==> src/rtl/math_peak_find_17.sv <==
// math_peak_find_17: frame-based peak search over an unsigned magnitude stream.
// Optional second-peak tracking is built when MATH_PEAK_SECOND_EN is defined.
//
// Ports:
//   clk        - single clock
//   rst        - asynchronous active-low reset
//   ena        - global clock enable; all registers hold when low
//   din        - unsigned magnitude sample (WIDTH bits)
//   din_vld    - sample qualifier
//   din_last   - last sample of the frame (with din_vld)
//   peak       - frame maximum value
//   peak_idx   - 0-based index of the maximum (earliest on ties)
//   frame_len  - accepted samples in the frame, saturating at 2^IDX_BITS
//   ovf        - frame held more than 2^IDX_BITS samples
//   peak_vld   - one-cycle result strobe
//   peak2      - second-highest sample (0 unless MATH_PEAK_SECOND_EN)
//   peak2_idx  - index of the second-highest sample
module math_peak_find_17 #(
    parameter int WIDTH    = 17,
    parameter int IDX_BITS = 10
) (
    input  logic                clk,
    input  logic                rst,
    input  logic                ena,
    input  logic [WIDTH-1:0]    din,
    input  logic                din_vld,
    input  logic                din_last,
    output logic [WIDTH-1:0]    peak,
    output logic [IDX_BITS-1:0] peak_idx,
    output logic [IDX_BITS:0]   frame_len,
    output logic                ovf,
    output logic                peak_vld,
    output logic [WIDTH-1:0]    peak2,
    output logic [IDX_BITS-1:0] peak2_idx
);

    localparam logic [IDX_BITS-1:0] IDX_MAX = {IDX_BITS{1'b1}};
    localparam logic [IDX_BITS:0]   CNT_ONE = {{IDX_BITS{1'b0}}, 1'b1};

    typedef enum logic {
        S_IDLE,
        S_SCAN
    } state_t;

    state_t r_state;
    state_t w_state_nxt;

    logic [IDX_BITS:0]   r_cnt;
    logic [WIDTH-1:0]    r_max;
    logic [IDX_BITS-1:0] r_max_idx;
    logic                r_ovf;

    logic [WIDTH-1:0]    r_peak;
    logic [IDX_BITS-1:0] r_peak_idx;
    logic [IDX_BITS:0]   r_frame_len;
    logic                r_res_ovf;
    logic                r_peak_vld;

    logic                w_acc;
    logic                w_scan;
    logic [IDX_BITS:0]   w_cnt;
    logic [WIDTH-1:0]    w_max;
    logic [IDX_BITS-1:0] w_max_idx;
    logic                w_ovf;
    logic                w_sat;
    logic [IDX_BITS-1:0] w_cur_idx;
    logic [IDX_BITS:0]   w_cnt_nxt;
    logic                w_ovf_nxt;
    logic                w_gt;
    logic [WIDTH-1:0]    w_max_nxt;
    logic [IDX_BITS-1:0] w_max_idx_nxt;

    assign w_acc  = ena & din_vld;
    assign w_scan = (r_state == S_SCAN);

    // In IDLE the running values are taken as zero, so the first sample
    // of a frame goes through the same update rule as every other one.
    assign w_cnt     = w_scan ? r_cnt     : '0;
    assign w_max     = w_scan ? r_max     : '0;
    assign w_max_idx = w_scan ? r_max_idx : '0;
    assign w_ovf     = w_scan ? r_ovf     : 1'b0;

    // cnt reaching 2^IDX_BITS means this sample is beyond the frame limit.
    assign w_sat     = w_cnt[IDX_BITS];
    assign w_cur_idx = w_sat ? IDX_MAX : w_cnt[IDX_BITS-1:0];
    assign w_cnt_nxt = w_sat ? w_cnt : w_cnt + CNT_ONE;
    assign w_ovf_nxt = w_ovf | w_sat;

    assign w_gt          = din > w_max;
    assign w_max_nxt     = w_gt ? din : w_max;
    assign w_max_idx_nxt = w_gt ? w_cur_idx : w_max_idx;

    always_comb begin
        w_state_nxt = r_state;
        if (w_acc) begin
            if (din_last) begin
                w_state_nxt = S_IDLE;
            end else begin
                w_state_nxt = S_SCAN;
            end
        end
    end

    always_ff @(posedge clk or negedge rst) begin
        if (!rst) begin
            r_state <= S_IDLE;
        end else if (ena) begin
            r_state <= w_state_nxt;
        end
    end

    always_ff @(posedge clk or negedge rst) begin
        if (!rst) begin
            r_cnt       <= '0;
            r_max       <= '0;
            r_max_idx   <= '0;
            r_ovf       <= 1'b0;
            r_peak      <= '0;
            r_peak_idx  <= '0;
            r_frame_len <= '0;
            r_res_ovf   <= 1'b0;
            r_peak_vld  <= 1'b0;
        end else if (ena) begin
            r_peak_vld <= w_acc & din_last;
            if (w_acc) begin
                if (din_last) begin
                    r_cnt       <= '0;
                    r_max       <= '0;
                    r_max_idx   <= '0;
                    r_ovf       <= 1'b0;
                    r_peak      <= w_max_nxt;
                    r_peak_idx  <= w_max_idx_nxt;
                    r_frame_len <= w_cnt_nxt;
                    r_res_ovf   <= w_ovf_nxt;
                end else begin
                    r_cnt     <= w_cnt_nxt;
                    r_max     <= w_max_nxt;
                    r_max_idx <= w_max_idx_nxt;
                    r_ovf     <= w_ovf_nxt;
                end
            end
        end
    end

`ifdef MATH_PEAK_SECOND_EN
    logic [WIDTH-1:0]    r_sec;
    logic [IDX_BITS-1:0] r_sec_idx;
    logic [WIDTH-1:0]    r_peak2;
    logic [IDX_BITS-1:0] r_peak2_idx;
    logic [WIDTH-1:0]    w_sec;
    logic [IDX_BITS-1:0] w_sec_idx;
    logic                w_sec_gt;
    logic [WIDTH-1:0]    w_sec_nxt;
    logic [IDX_BITS-1:0] w_sec_idx_nxt;

    assign w_sec     = w_scan ? r_sec     : '0;
    assign w_sec_idx = w_scan ? r_sec_idx : '0;
    assign w_sec_gt  = din > w_sec;

    // A new max demotes the old max; otherwise din may replace second.
    assign w_sec_nxt = w_gt     ? w_max :
                       w_sec_gt ? din   : w_sec;
    assign w_sec_idx_nxt = w_gt     ? w_max_idx :
                           w_sec_gt ? w_cur_idx : w_sec_idx;

    always_ff @(posedge clk or negedge rst) begin
        if (!rst) begin
            r_sec       <= '0;
            r_sec_idx   <= '0;
            r_peak2     <= '0;
            r_peak2_idx <= '0;
        end else if (ena && w_acc) begin
            if (din_last) begin
                r_sec       <= '0;
                r_sec_idx   <= '0;
                r_peak2     <= w_sec_nxt;
                r_peak2_idx <= w_sec_idx_nxt;
            end else begin
                r_sec     <= w_sec_nxt;
                r_sec_idx <= w_sec_idx_nxt;
            end
        end
    end

    assign peak2     = r_peak2;
    assign peak2_idx = r_peak2_idx;
`else
    assign peak2     = '0;
    assign peak2_idx = '0;
`endif

    assign peak      = r_peak;
    assign peak_idx  = r_peak_idx;
    assign frame_len = r_frame_len;
    assign ovf       = r_res_ovf;
    assign peak_vld  = r_peak_vld;

endmodule

==> config.mk <==
export PLATFORM = ihp-sg13g2
export DESIGN_NAME = math_peak_find_17
export DESIGN_NICKNAME = d
export VERILOG_FILES = /design/src/rtl/math_peak_find_17.sv
export SDC_FILE = /design/constraint.sdc
export NUM_CORES = 1
export LEC_CHECK = 0
export BUFFER_PORTS_ARGS = -buffer_cell sg13g2_buf_2
export CORE_UTILIZATION = 50
export CTS_CLUSTER_DIAMETER = 200
export DETAILED_ROUTE_END_ITERATION = 16
export PLACE_DENSITY_LB_ADDON = 0.08
export SETUP_SLACK_MARGIN = 0.02
export SLEW_MARGIN = 15
export SYNTH_ARGS = -nofsm -noshare
export SYNTH_HDL_FRONTEND = slang
export SYNTH_SLANG_ARGS = --single-unit
==> constraint.sdc <==
create_clock -name clk -period 3.3 [get_ports clk]
set_input_delay 0.66 -clock clk [delete_from_list [all_inputs] [get_ports clk]]
set_output_delay 0.66 -clock clk [all_outputs]
set_load 0.005 [all_outputs]
==> results.md, run 1 <==
- Status: complete, but fails checks
- Failing checks: fanout limit
- Initial Utilization: 51.0%
- Sw Share: 20.4%
- Ys Warns: 1
- IO Pins: 89
- Fillcell total: 1014
- Gate Count Post-Synth: 574
- Synth Cell Area: 8560 µm²
- Kind of start point of the critical path: flip-flop
- Clock transition at the registers of the reported paths: 30 ps
- Max-Cap Viols: 0
- Share of cells above drive strength 1: 12.9%
- Drt via density: 6.22
- RSZ-0062 raised after global routing: false
- Layout Nets: 673
- Total GRT Usage: 8.58%
- Largest net degree at the start of global routing: 17
- Row count: 34
- Wire per inst: 26.4 µm
- Fin. max-slew vios: 0
- Mean Syn Cell Area: 14.9 µm²
- DRC: 0
- Setup TNS: 0 ps
- Post-layout min period: 2250 ps
- Worst path required time: 3500 ps
- Fmax: 445 MHz
- FF+latch count, synth: 80
- Most common cell in the netlist: o21ai_1
- Count of port buffers added during placement: 61
- CP startpoint: r_state
- Post-CTS Setup Bufs: 0
- Fin. Hold Viols: 0
- Global route total overflow: 0
- # diodes: 0
- Design Area, Final: 9220 µm²
- CTS tree: done
- Crit Path Class: reg2reg
- R2R cell count: 12
- Post-synth top cells: 99 x o21ai_1, 80 x dfrbpq_1, 58 x nand2_1
- First-pass GRT wire length: 27500 µm
- Switching pwr: 0.502 mW
- Post-Route WL: 17100 µm
- Dominant cell type by area after synthesis: dfrbpq_1
- CP endpoint: r_max_idx[3]
- Synth top area cells: dfrbpq_1 46%, o21ai_1 10%, nand2_1 4.9%, buf_1 4.5%, a22oi_1 3.9%
- TritonCTS Sinks: 80
- RR Endpoint: r_max_idx[3]
- TritonCTS buffer count: 17
- Clock power frac: 24.8%
- Top cell type's share of synthesized area: 45.8%
- CP Data Arrival Time: 2450 ps
- Prevailing post-synth register cell: dfrbpq_1
- P_int: 1.96 mW
- Die height: 166 µm
- CP Max Fanout: 8
- Post-cts gate resize count: 0
- Post-synth cell types: 35
- Initial antenna violation count: 0
- Final setup viols: 0
- Total core area: 16800 µm²
- N_taps: 0
- CTS Buffer Depth: 2
- Seq/Total Area, Yosys: 45.8%
- Worst vdd ir: 0.00421 V
- RePlAce Congestion: 0.534
- Hold-fix buffers, CTS: 0
- Die area: 27500 µm²
- Antenna Nets Post-Route: 0
- Logic pwr share: 14.0%
- # H-tree levels: 4
- Detailed Route Iter0 Violations: 177
- Type of the worst min-delay path: reg2reg
- Die X: 166 µm
- Worst-margin pin slew: 427 ps
- Placed cell areas: 8830 µm²
- Leak: 503 nW
- R2r startpoint: r_state
- Core Util, Final: 55.0%
- Reg2Reg Setup Slack: 1050 ps
- CP endpoint kind: flip-flop
- Pwr Density: 267 nW/µm²
- Number of global-route vias before repair: 4231
- Pins over their fanout limit: 1
- Vias post-DR: 4034
- TritonRoute pass-1 iters: 4
- HPWL Detailed: 13600 µm
- Fin crit share: 68.1%
- Area Overhead vs Synth: 7.71%
- Slew Limit Headroom: 83.0%
- Clock root buffer: buf_4
- Clk Latency, worst-skew pair: 330 ps
- Layout Skew: 3.68 ps
- Sequential share of power: 61.1%
- Inst Count DP: 632
- Non-filler cells, final: 649
layout make-up:
cell class	instances	area (µm²)	area share [%]
Clock buffer	17	392	4.25
Inverter	39	225	2.44
Multi-Input combinational cell	374	3570	38.7
Sequential cell	80	3920	42.5
Tie cell	27	196	2.12
Timing Repair Buffer	112	924	10.0
critical path, cell delays in order, from the launching register on:
cell      delay, ps
dfrbpq_1        280
inv_8            50
buf_1           150
buf_1           180
a221oi_1        250
and4_1          210
and4_1          190
a21o_2          150
a21o_2          120
a21oi_2         120
buf_1           160
buf_1           150
o21ai_1         110
sequential cells by signal, indices dropped and copies added (netlist names):
name / count
peak_idx: 10
r_max_idx: 10
peak: 17
r_cnt: 11
frame_len: 11
ovf: 1
r_state: 1
r_ovf: 1
r_max: 17
peak_vld: 1
cells by family after synthesis:
| logic type | share of synthesized area, % |
|---|---|
| flip-flops | 45.8 |
| XOR/XNOR | 2.37 |
| buffers and inverters | 12.5 |
| AND/OR/NAND/NOR | 20.0 |
| multiplexers | 0.848 |
| other | 0.0848 |
| AO/OA/AOI/OAI | 18.4 |
routing by layer:
metal   GRT usage (%)  wire length, µm
Metal4              0              361
Metal2           19.3             7970
Metal5              0                0
Metal3           15.4             8790
worst min path at each step:
stage          cells past startpoint          from      endpoint  slack, ps
2_1_floorplan                      2         r_ovf         r_ovf        260
3_3_place_gp                       2       peak[0]       peak[0]        270
3_5_place_dp                       2   peak_idx[8]   peak_idx[8]        280
4_1_cts                            2  frame_len[9]  frame_len[9]        290
5_1_grt                            2   peak_idx[2]   peak_idx[2]        300
6_report                           2   peak_idx[8]   peak_idx[8]        280
cell usage in the layout, fill, tap and decap left out, types with 4 or more instances in the layout:
| master | instances |
|---|---|
| nand3b_1 | 12 |
| nor2_1 | 33 |
| nor3_1 | 10 |
| a21oi_1 | 19 |
| xnor2_1 | 12 |
| and4_1 | 4 |
| a22oi_1 | 31 |
| a221oi_1 | 5 |
| tielo | 27 |
| and2_1 | 17 |
| inv_1 | 38 |
| buf_8 | 16 |
| a21o_1 | 4 |
| mux2_1 | 4 |
| and3_1 | 4 |
| or2_1 | 5 |
| buf_2 | 61 |
| nand2_1 | 58 |
| buf_1 | 51 |
| dfrbpq_1 | 80 |
| nand2b_1 | 11 |
| nand3_1 | 25 |
| o21ai_1 | 99 |
| nor2b_1 | 6 |
power by group through the flow:
stage / registers [mW] / clock network (mW) / logic (mW)
6_report: 1.50 / 0.610 / 0.346
5_1_grt: 1.51 / 0.662 / 0.390
4_1_cts: 1.50 / 0.624 / 0.347
3_5_place_dp: 1.52 / 0 / 0.343
3_3_place_gp: 1.51 / 0 / 0.341
2_1_floorplan: 1.50 / 0 / 0.255
metrics by stage:
| step | hold slack (ps) | power, mW | worst slack, ps |
|---|---|---|---|
| after floorplan | 262 | 1.75 | 1310 |
| after global placement | 271 | 1.86 | 915 |
| after detailed placement | 276 | 1.86 | 881 |
| after CTS | 286 | 2.47 | 1030 |
| after global routing | 301 | 2.57 | 807 |
| final | 282 | 2.46 | 1050 |
(Power assumes the default switching activity.)
==> inputs of run 2 (changes only) <==
Settings changed: ABC_AREA from default to 1.
Clock period 3.3 ns to 2.3 ns, I/O delays scaled along.
==> run 2 against run 1 <==
Fmax rose by 13%. Setup slack worse by 740 ps. Critical path depth unchanged. Final cell count grew 5.2%. Clock skew is 4.3 ps higher. Power is 46% higher. The flow still finishes with violations (fanout limit). Largest cell class unchanged. Combinational power up 44%. Clock-buffer cell count unchanged. Critical endpoint is now peak[14]. Register-to-register slack got worse by 740 ps.
==> results.md, run 2 <==
- Clock root buffer: buf_4
- Status: complete, but fails checks
- Fillcell total: 932 (-8.1%)
- CP Max Fanout: 8 (unchanged)
- Post-cts gate resize count: 0 (unchanged)
- Share of cells above drive strength 1: 19.0% (+6.1 points)
- Max incr delay on CP: 290 ps (about the same)
- Top cell type's share of synthesized area: 47.2% (+1.4 points)
- Type of the worst min-delay path: in2reg
- Most common cell in the netlist: nand2_1
- Vias post-DR: 3915 (-2.9%)
- Post-synth cell types: 31 (-11%)
- Prevailing post-synth register cell: dfrbpq_1
- Leak: 464 nW (-7.8%)
- RePlAce Congestion: 0.531 (-0.62%)
- Crit path max-delay cell type: dfrbpq_1
- IO Pins: 89 (unchanged)
- CP endpoint kind: flip-flop
- Die height: 164 µm (-1.2%)
- Slew Limit Headroom: 87.6% (+4.7 points)
- Top cell by count, worst path: buf_1
- Number of global-route vias before repair: 4143 (-2.1%)
- Reg2Reg Setup Slack: 310 ps (-740 ps)
- Global route total overflow: 0 (unchanged)
- Initial antenna violation count: 0 (unchanged)
- TritonCTS buffer count: 17 (unchanged)
- Largest delay share family, worst path: simple AND/OR/NAND/NOR gates
- Row count: 33 (-2.9%)
- Ys Warns: 1 (unchanged)
- DRC: 0 (unchanged)
- N_taps: 0 (unchanged)
- Crit Path Class: reg2reg
- TritonCTS Sinks: 80 (unchanged)
- Dominant cell type by area after synthesis: dfrbpq_1
- Gate Count Post-Synth: 581 (+1.2%)
- Hold-fix buffers, CTS: 0 (unchanged)
- Synth top area cells: dfrbpq_1 47%, nand2_1 15%, nand3_1 9.2%, nand2_2 3.9%, o21ai_1 3.8%
- Fmax: 503 MHz (+13%)
- Place WS: 280 ps (-601 ps)
- Drt via density: 5.73 (-7.8%)
- Detailed Route Iter0 Violations: 214 (+21%)
- Area Overhead vs Synth: 10.8%
- Setup TNS: 0 ps (unchanged)
- Post-layout min period: 1990 ps (-258 ps)
- Post-CTS Setup Bufs: 0 (unchanged)
- First-pass GRT wire length: 25800 µm (-6.5%)
- Worst-margin pin slew: 311 ps (-117 ps)
- Pins over their fanout limit: 1 (unchanged)
- Die X: 164 µm (-1.2%)
- Kind of start point of the critical path: flip-flop
- Layout Nets: 707 (+5.1%)
- Initial Utilization: 51.8% (+0.77 points)
- RR Endpoint: peak[14]
- Worst hold start: ena
- # H-tree levels: 4 (unchanged)
- Count of port buffers added during placement: 61 (unchanged)
- CP Data Arrival Time: 2200 ps (-250 ps)
- Failing checks: fanout limit
- RSZ-0062 raised after global routing: false
- Total GRT Usage: 8.39% (-0.19 points)
- Worst path required time: 2520 ps (-980 ps)
- Wire per inst: 23.4 µm (-11%)
- CTS Buffer Depth: 2 (unchanged)
- R2R cell count: 12 (unchanged)
- # diodes: 0 (unchanged)
- Post-synth top cells: 175 x nand2_1, 84 x nand3_1, 80 x dfrbpq_1
- Commonest non-fill, non-tap cell in the layout: nand2_1
- Max-Cap Viols: 0 (unchanged)
- HPWL Detailed: 12400 µm (-8.2%)
- Worst vdd ir: 0.00726 V (+72%)
- Mean Syn Cell Area: 14.3 µm² (-4.1%)
- CTS tree: done
- CP Buf/Inv Count: 4 (-1)
- Largest net degree at the start of global routing: 17 (unchanged)
- Post-Route WL: 16000 µm (-6.6%)
- Most frequent cells in the layout: 175 x nand2_1, 84 x nand3_1, 80 x dfrbpq_1
- Clock transition at the registers of the reported paths: 30 ps (about the same)
- Fin. Hold Viols: 0 (unchanged)
- Hold Path End: peak_vld
- Fin. max-slew vios: 0 (unchanged)
- Final setup viols: 0 (unchanged)
- Pwr Density: 391 nW/µm² (+47%)
- Antenna Nets Post-Route: 0 (unchanged)
- CP cell instances: buf_1, a21oi_2, nor4_2, nor2b_2, and2_2, nand4_1, buf_2, buf_1, buf_1, nand3_1, nand3_1, nand2_1
- Seq/Total Area, Yosys: 47.2% (+1.4 points)
- Die area: 26900 µm² (-2.3%)
- Hold depth: 2 (unchanged)
- Clk Latency, worst-skew pair: 340 ps (about the same)
- Fin crit share: 86.4% (+18 points)
- TritonRoute pass-1 iters: 4 (unchanged)
- FF+latch count, synth: 80 (unchanged)
- Synth Cell Area: 8310 µm² (-2.9%)
- Total core area: 16000 µm² (-4.4%)
- R2r startpoint: r_state
- Setup WS post-layout: 312 ps (-742 ps)
- Layout Skew: 7.95 ps (+4.26 ps)
[run 2: cell count changes after synthesis, sizes merged, moves of 8 or more]
cell / change
nor3: -8
xnor2: -10
nand3b: -12
nand3: +59
buf: -22
nor2: -14
nand2b: -9
o21ai: -64
inv: +11
and2: -15
a22oi: -27
nand2: +147
[run 2: worst max path at each step]
stage | from | end | slack, ps | cells past startpoint
3_3_place_gp | din[0] | peak[14] | 330 | 18
2_1_floorplan | din[12] | r_max[14] | 680 | 16
6_report | r_state | peak[14] | 310 | 12
5_1_grt | r_state | peak[14] | 100 | 19
3_5_place_dp | din[12] | peak[14] | 280 | 13
4_1_cts | r_state | peak[14] | 330 | 13
[run 2: layer usage]
layer	GRT usage, %	routed length, µm	share of wire (%)	vias to the layer above
Metal4	0	397	2.5	2
Metal1	-	-	-	2069
Metal5	0	25	0.16	-
Metal3	14.4	7720	48	71
Metal2	19.6	7860	49	1773
[run 2: through the flow]
stage          std cells  power (mW)  area (µm²)  hold WS [ps]  utilization, %
3_3_place_gp         666        2.73        8820           282            55.0
3_5_place_dp         666        2.74        8820           283            55.0
6_report             683        3.60        9210           275            57.4
4_1_cts              683        3.63        9210           256            57.4
5_1_grt              683        3.76        9210           246            57.4
2_1_floorplan        607        2.57        8500           272               -
[run 2: area by class of cell]
cell class                 instances  area, µm²  share of cell area [%]
clock buffer                      17        392                    4.25
inverter                          50        288                    3.13
multi-input combinational        392       3440                    37.3
sequential                        80       3920                    42.5
tie                               27        196                    2.13
timing repair buffer             117        980                    10.6
[run 2: kinds of logic after synthesis]
logic type      share of synthesized area (%)
simple gates                             32.3
other cells                            0.0873
flops                                    47.2
buf+inv                                  11.4
compound gates                           6.66
mux                                      1.53
xor+xnor                                0.873
[run 2: where the power goes]
group	internal [mW]	total (mW)	switching [mW]
Clock	0.524	0.885	0.360
Sequential	2.14	2.22	0.0735
Combinational	0.209	0.499	0.290
Total	2.88	3.60	0.724
==> inputs of run 3 (changes only) <==
Settings changed: REMOVE_ABC_BUFFERS from default to 1.
==> run 3 against run 2 <==
Largest power group unchanged. First-iteration DRC count grew 36%. Sequential share of layout area barely moved. Setup slack lost 60 ps. Critical endpoint is now r_max[3]. Sequential power about the same. Via count hardly changed. Critical path depth rose by 7. The flow still finishes with violations (fanout limit). Combinational power up 1%. Fmax is 3.0% lower. Power fell by 0.17%.
==> results.md, run 3 (synthesized netlist as in run 2, its figures left out) <==
- Failing checks: fanout limit
- Largest net degree at the start of global routing: 17 (unchanged)
- Type of the worst min-delay path: in2reg
- Status: complete, but fails checks
- RePlAce Congestion: 0.490 (-7.7%)
- DRC: 0 (unchanged)
- CP Data Arrival Time: 2260 ps (+60 ps)
- Initial Utilization: 51.8% (unchanged)
- Place WS: 229 ps (-50.8 ps)
- Post-layout min period: 2050 ps (+60.5 ps)
- Fillcell total: 917 (-1.6%)
- Setup WS post-layout: 251 ps (-60.5 ps)
- Core Util, Final: 57.5% (about the same)
- TritonCTS buffer count: 17 (unchanged)
- Final setup viols: 0 (unchanged)
- Post-Route WL: 16000 µm (about the same)
- Power, Total: 3.59 mW (-0.17%)
- Clock root buffer: buf_4
- HPWL Detailed: 12600 µm (+1.2%)
- # H-tree levels: 4 (unchanged)
- CP endpoint kind: flip-flop
- Detailed Route Iter0 Violations: 291 (+36%)
- Fin. max-slew vios: 0 (unchanged)
- Pins over their fanout limit: 1 (unchanged)
- Worst-margin pin slew: 284 ps (-26.6 ps)
- Die area: 26900 µm² (unchanged)
- CTS tree: done
- Sequential share of power: 61.6% (about the same)
- Global route total overflow: 0 (unchanged)
- Layout Skew: 8.47 ps (+0.525 ps)
- CP Max Fanout: 7 (-1)
- Drt via density: 5.71 (-0.37%)
- Max-Cap Viols: 0 (unchanged)
- Switching pwr: 0.717 mW (-0.89%)
- Antenna Nets Post-Route: 0 (unchanged)
- Pwr Density: 390 nW/µm² (-0.23%)
- Total GRT Usage: 8.31% (-0.086 points)
- N_taps: 0 (unchanged)
- IO Pins: 89 (unchanged)
- Slew Limit Headroom: 88.7% (+1.1 points)
- Number of global-route vias before repair: 4060 (-2.0%)
- Total core area: 16000 µm² (unchanged)
- Die height: 164 µm (unchanged)
- Commonest non-fill, non-tap cell in the layout: nand2_1
- CTS Buffer Depth: 2 (unchanged)
- Wire per inst: 23.3 µm (-0.39%)
- # diodes: 0 (unchanged)
- Placed cell areas: 8820 µm² (about the same)
- Leak: 465 nW (+0.31%)
- Share of cells above drive strength 1: 18.7% (-0.35 points)
- Layout Nets: 709 (+0.28%)
- Crit Path Class: reg2reg
- Worst path required time: 2510 ps (about the same)
- Most frequent cells in the layout: 175 x nand2_1, 84 x nand3_1, 80 x dfrbpq_1
- Fmax: 488 MHz (-3.0%)
- Clock power frac: 24.4% (-0.2 points)
- Clock transition at the registers of the reported paths: 30 ps (about the same)
- Area Overhead vs Synth: 10.9% (about the same)
- Worst vdd ir: 0.0130 V (+79%)
- RSZ-0062 raised after global routing: false
- Design Area, Final: 9220 µm² (about the same)
- TritonRoute pass-1 iters: 4 (unchanged)
- Sw Share: 20.0% (-0.14 points)
- Row count: 33 (unchanged)
- First-pass GRT wire length: 25700 µm (-0.39%)
- TritonCTS Sinks: 80 (unchanged)
- Initial antenna violation count: 0 (unchanged)
- Post-CTS Setup Bufs: 0 (unchanged)
- Clk Latency, worst-skew pair: 330 ps (about the same)
- Vias post-DR: 3912 (-0.077%)
- Fin crit share: 89.1% (+2.6 points)
- P_int: 2.88 mW (about the same)
- Count of port buffers added during placement: 61 (unchanged)
- Post-cts gate resize count: 0 (unchanged)
- Fin. Hold Viols: 0 (unchanged)
- Die X: 164 µm (unchanged)
- Hold-fix buffers, CTS: 0 (unchanged)
- Kind of start point of the critical path: flip-flop
- Logic pwr share: 14.0% (+0.2 points)
run 3: area by class of cell:
cell class / instances / area, µm² / share of cell area (%)
Clock buffer: 17 / 392 / 4.25
Sequential cell: 80 / 3920 / 42.5
Tie cell: 27 / 196 / 2.13
Timing Repair Buffer: 119 / 985 / 10.7
Inverter: 50 / 288 / 3.13
Multi-Input combinational cell: 392 / 3440 / 37.3
run 3: metrics by stage:
stage          setup TNS (ps)  instances  hold slack [ps]
6_report                    0        685              280
5_1_grt                     0        685              251
4_1_cts                     0        685              262
3_5_place_dp                0        668              282
3_3_place_gp                0        668              278
2_1_floorplan          -38320        549              272
run 3: layer usage:
metal	GRT usage [%]	up-vias	routed length, µm
Metal1	-	2080	-
Metal2	21.6	1760	8680
Metal3	12.6	72	6830
Metal4	0.0340	0	475
Metal5	0	-	0
run 3: final timing paths:
kind,startpoint,endpoint,slack (ps),cells past startpoint
worst min register to register,peak[11],peak[11],290,2
worst min-delay path,ena,peak_vld,280,2
worst max-delay path,r_state,r_max[3],250,19
max in group asynchronous,rst,r_max_idx[0],1360,3
min in group asynchronous,rst,r_cnt[7],390,1
worst max register to register,r_state,r_max[3],250,19
run 3: power groups by stage:
stage	Sequential (mW)	Clock (mW)	Combinational (mW)
finish	2.21	0.877	0.504
detailed placement	2.23	0	0.505
global route	2.23	0.957	0.575
CTS	2.22	0.907	0.508
floorplan	2.24	0	0.263
global placement	2.23	0	0.495
run 3: worst max-delay path, cell delays in order (launching register included):
cell and delay [ps]:
dfrbpq_1 230, buf_1 140, buf_1 160, nand2_1 140, xnor2_1 130, nand3_1 110, nand2_1 60, nand2_1 50
nand2_1 40, nand2_1 40, nand2_1 70, nand2_2 60, nand2_2 30, nand2_2 40, nand2_2 70, nand2_2 150
buf_1 190, nand2_1 80, nand3_1 90, nand2_1 50
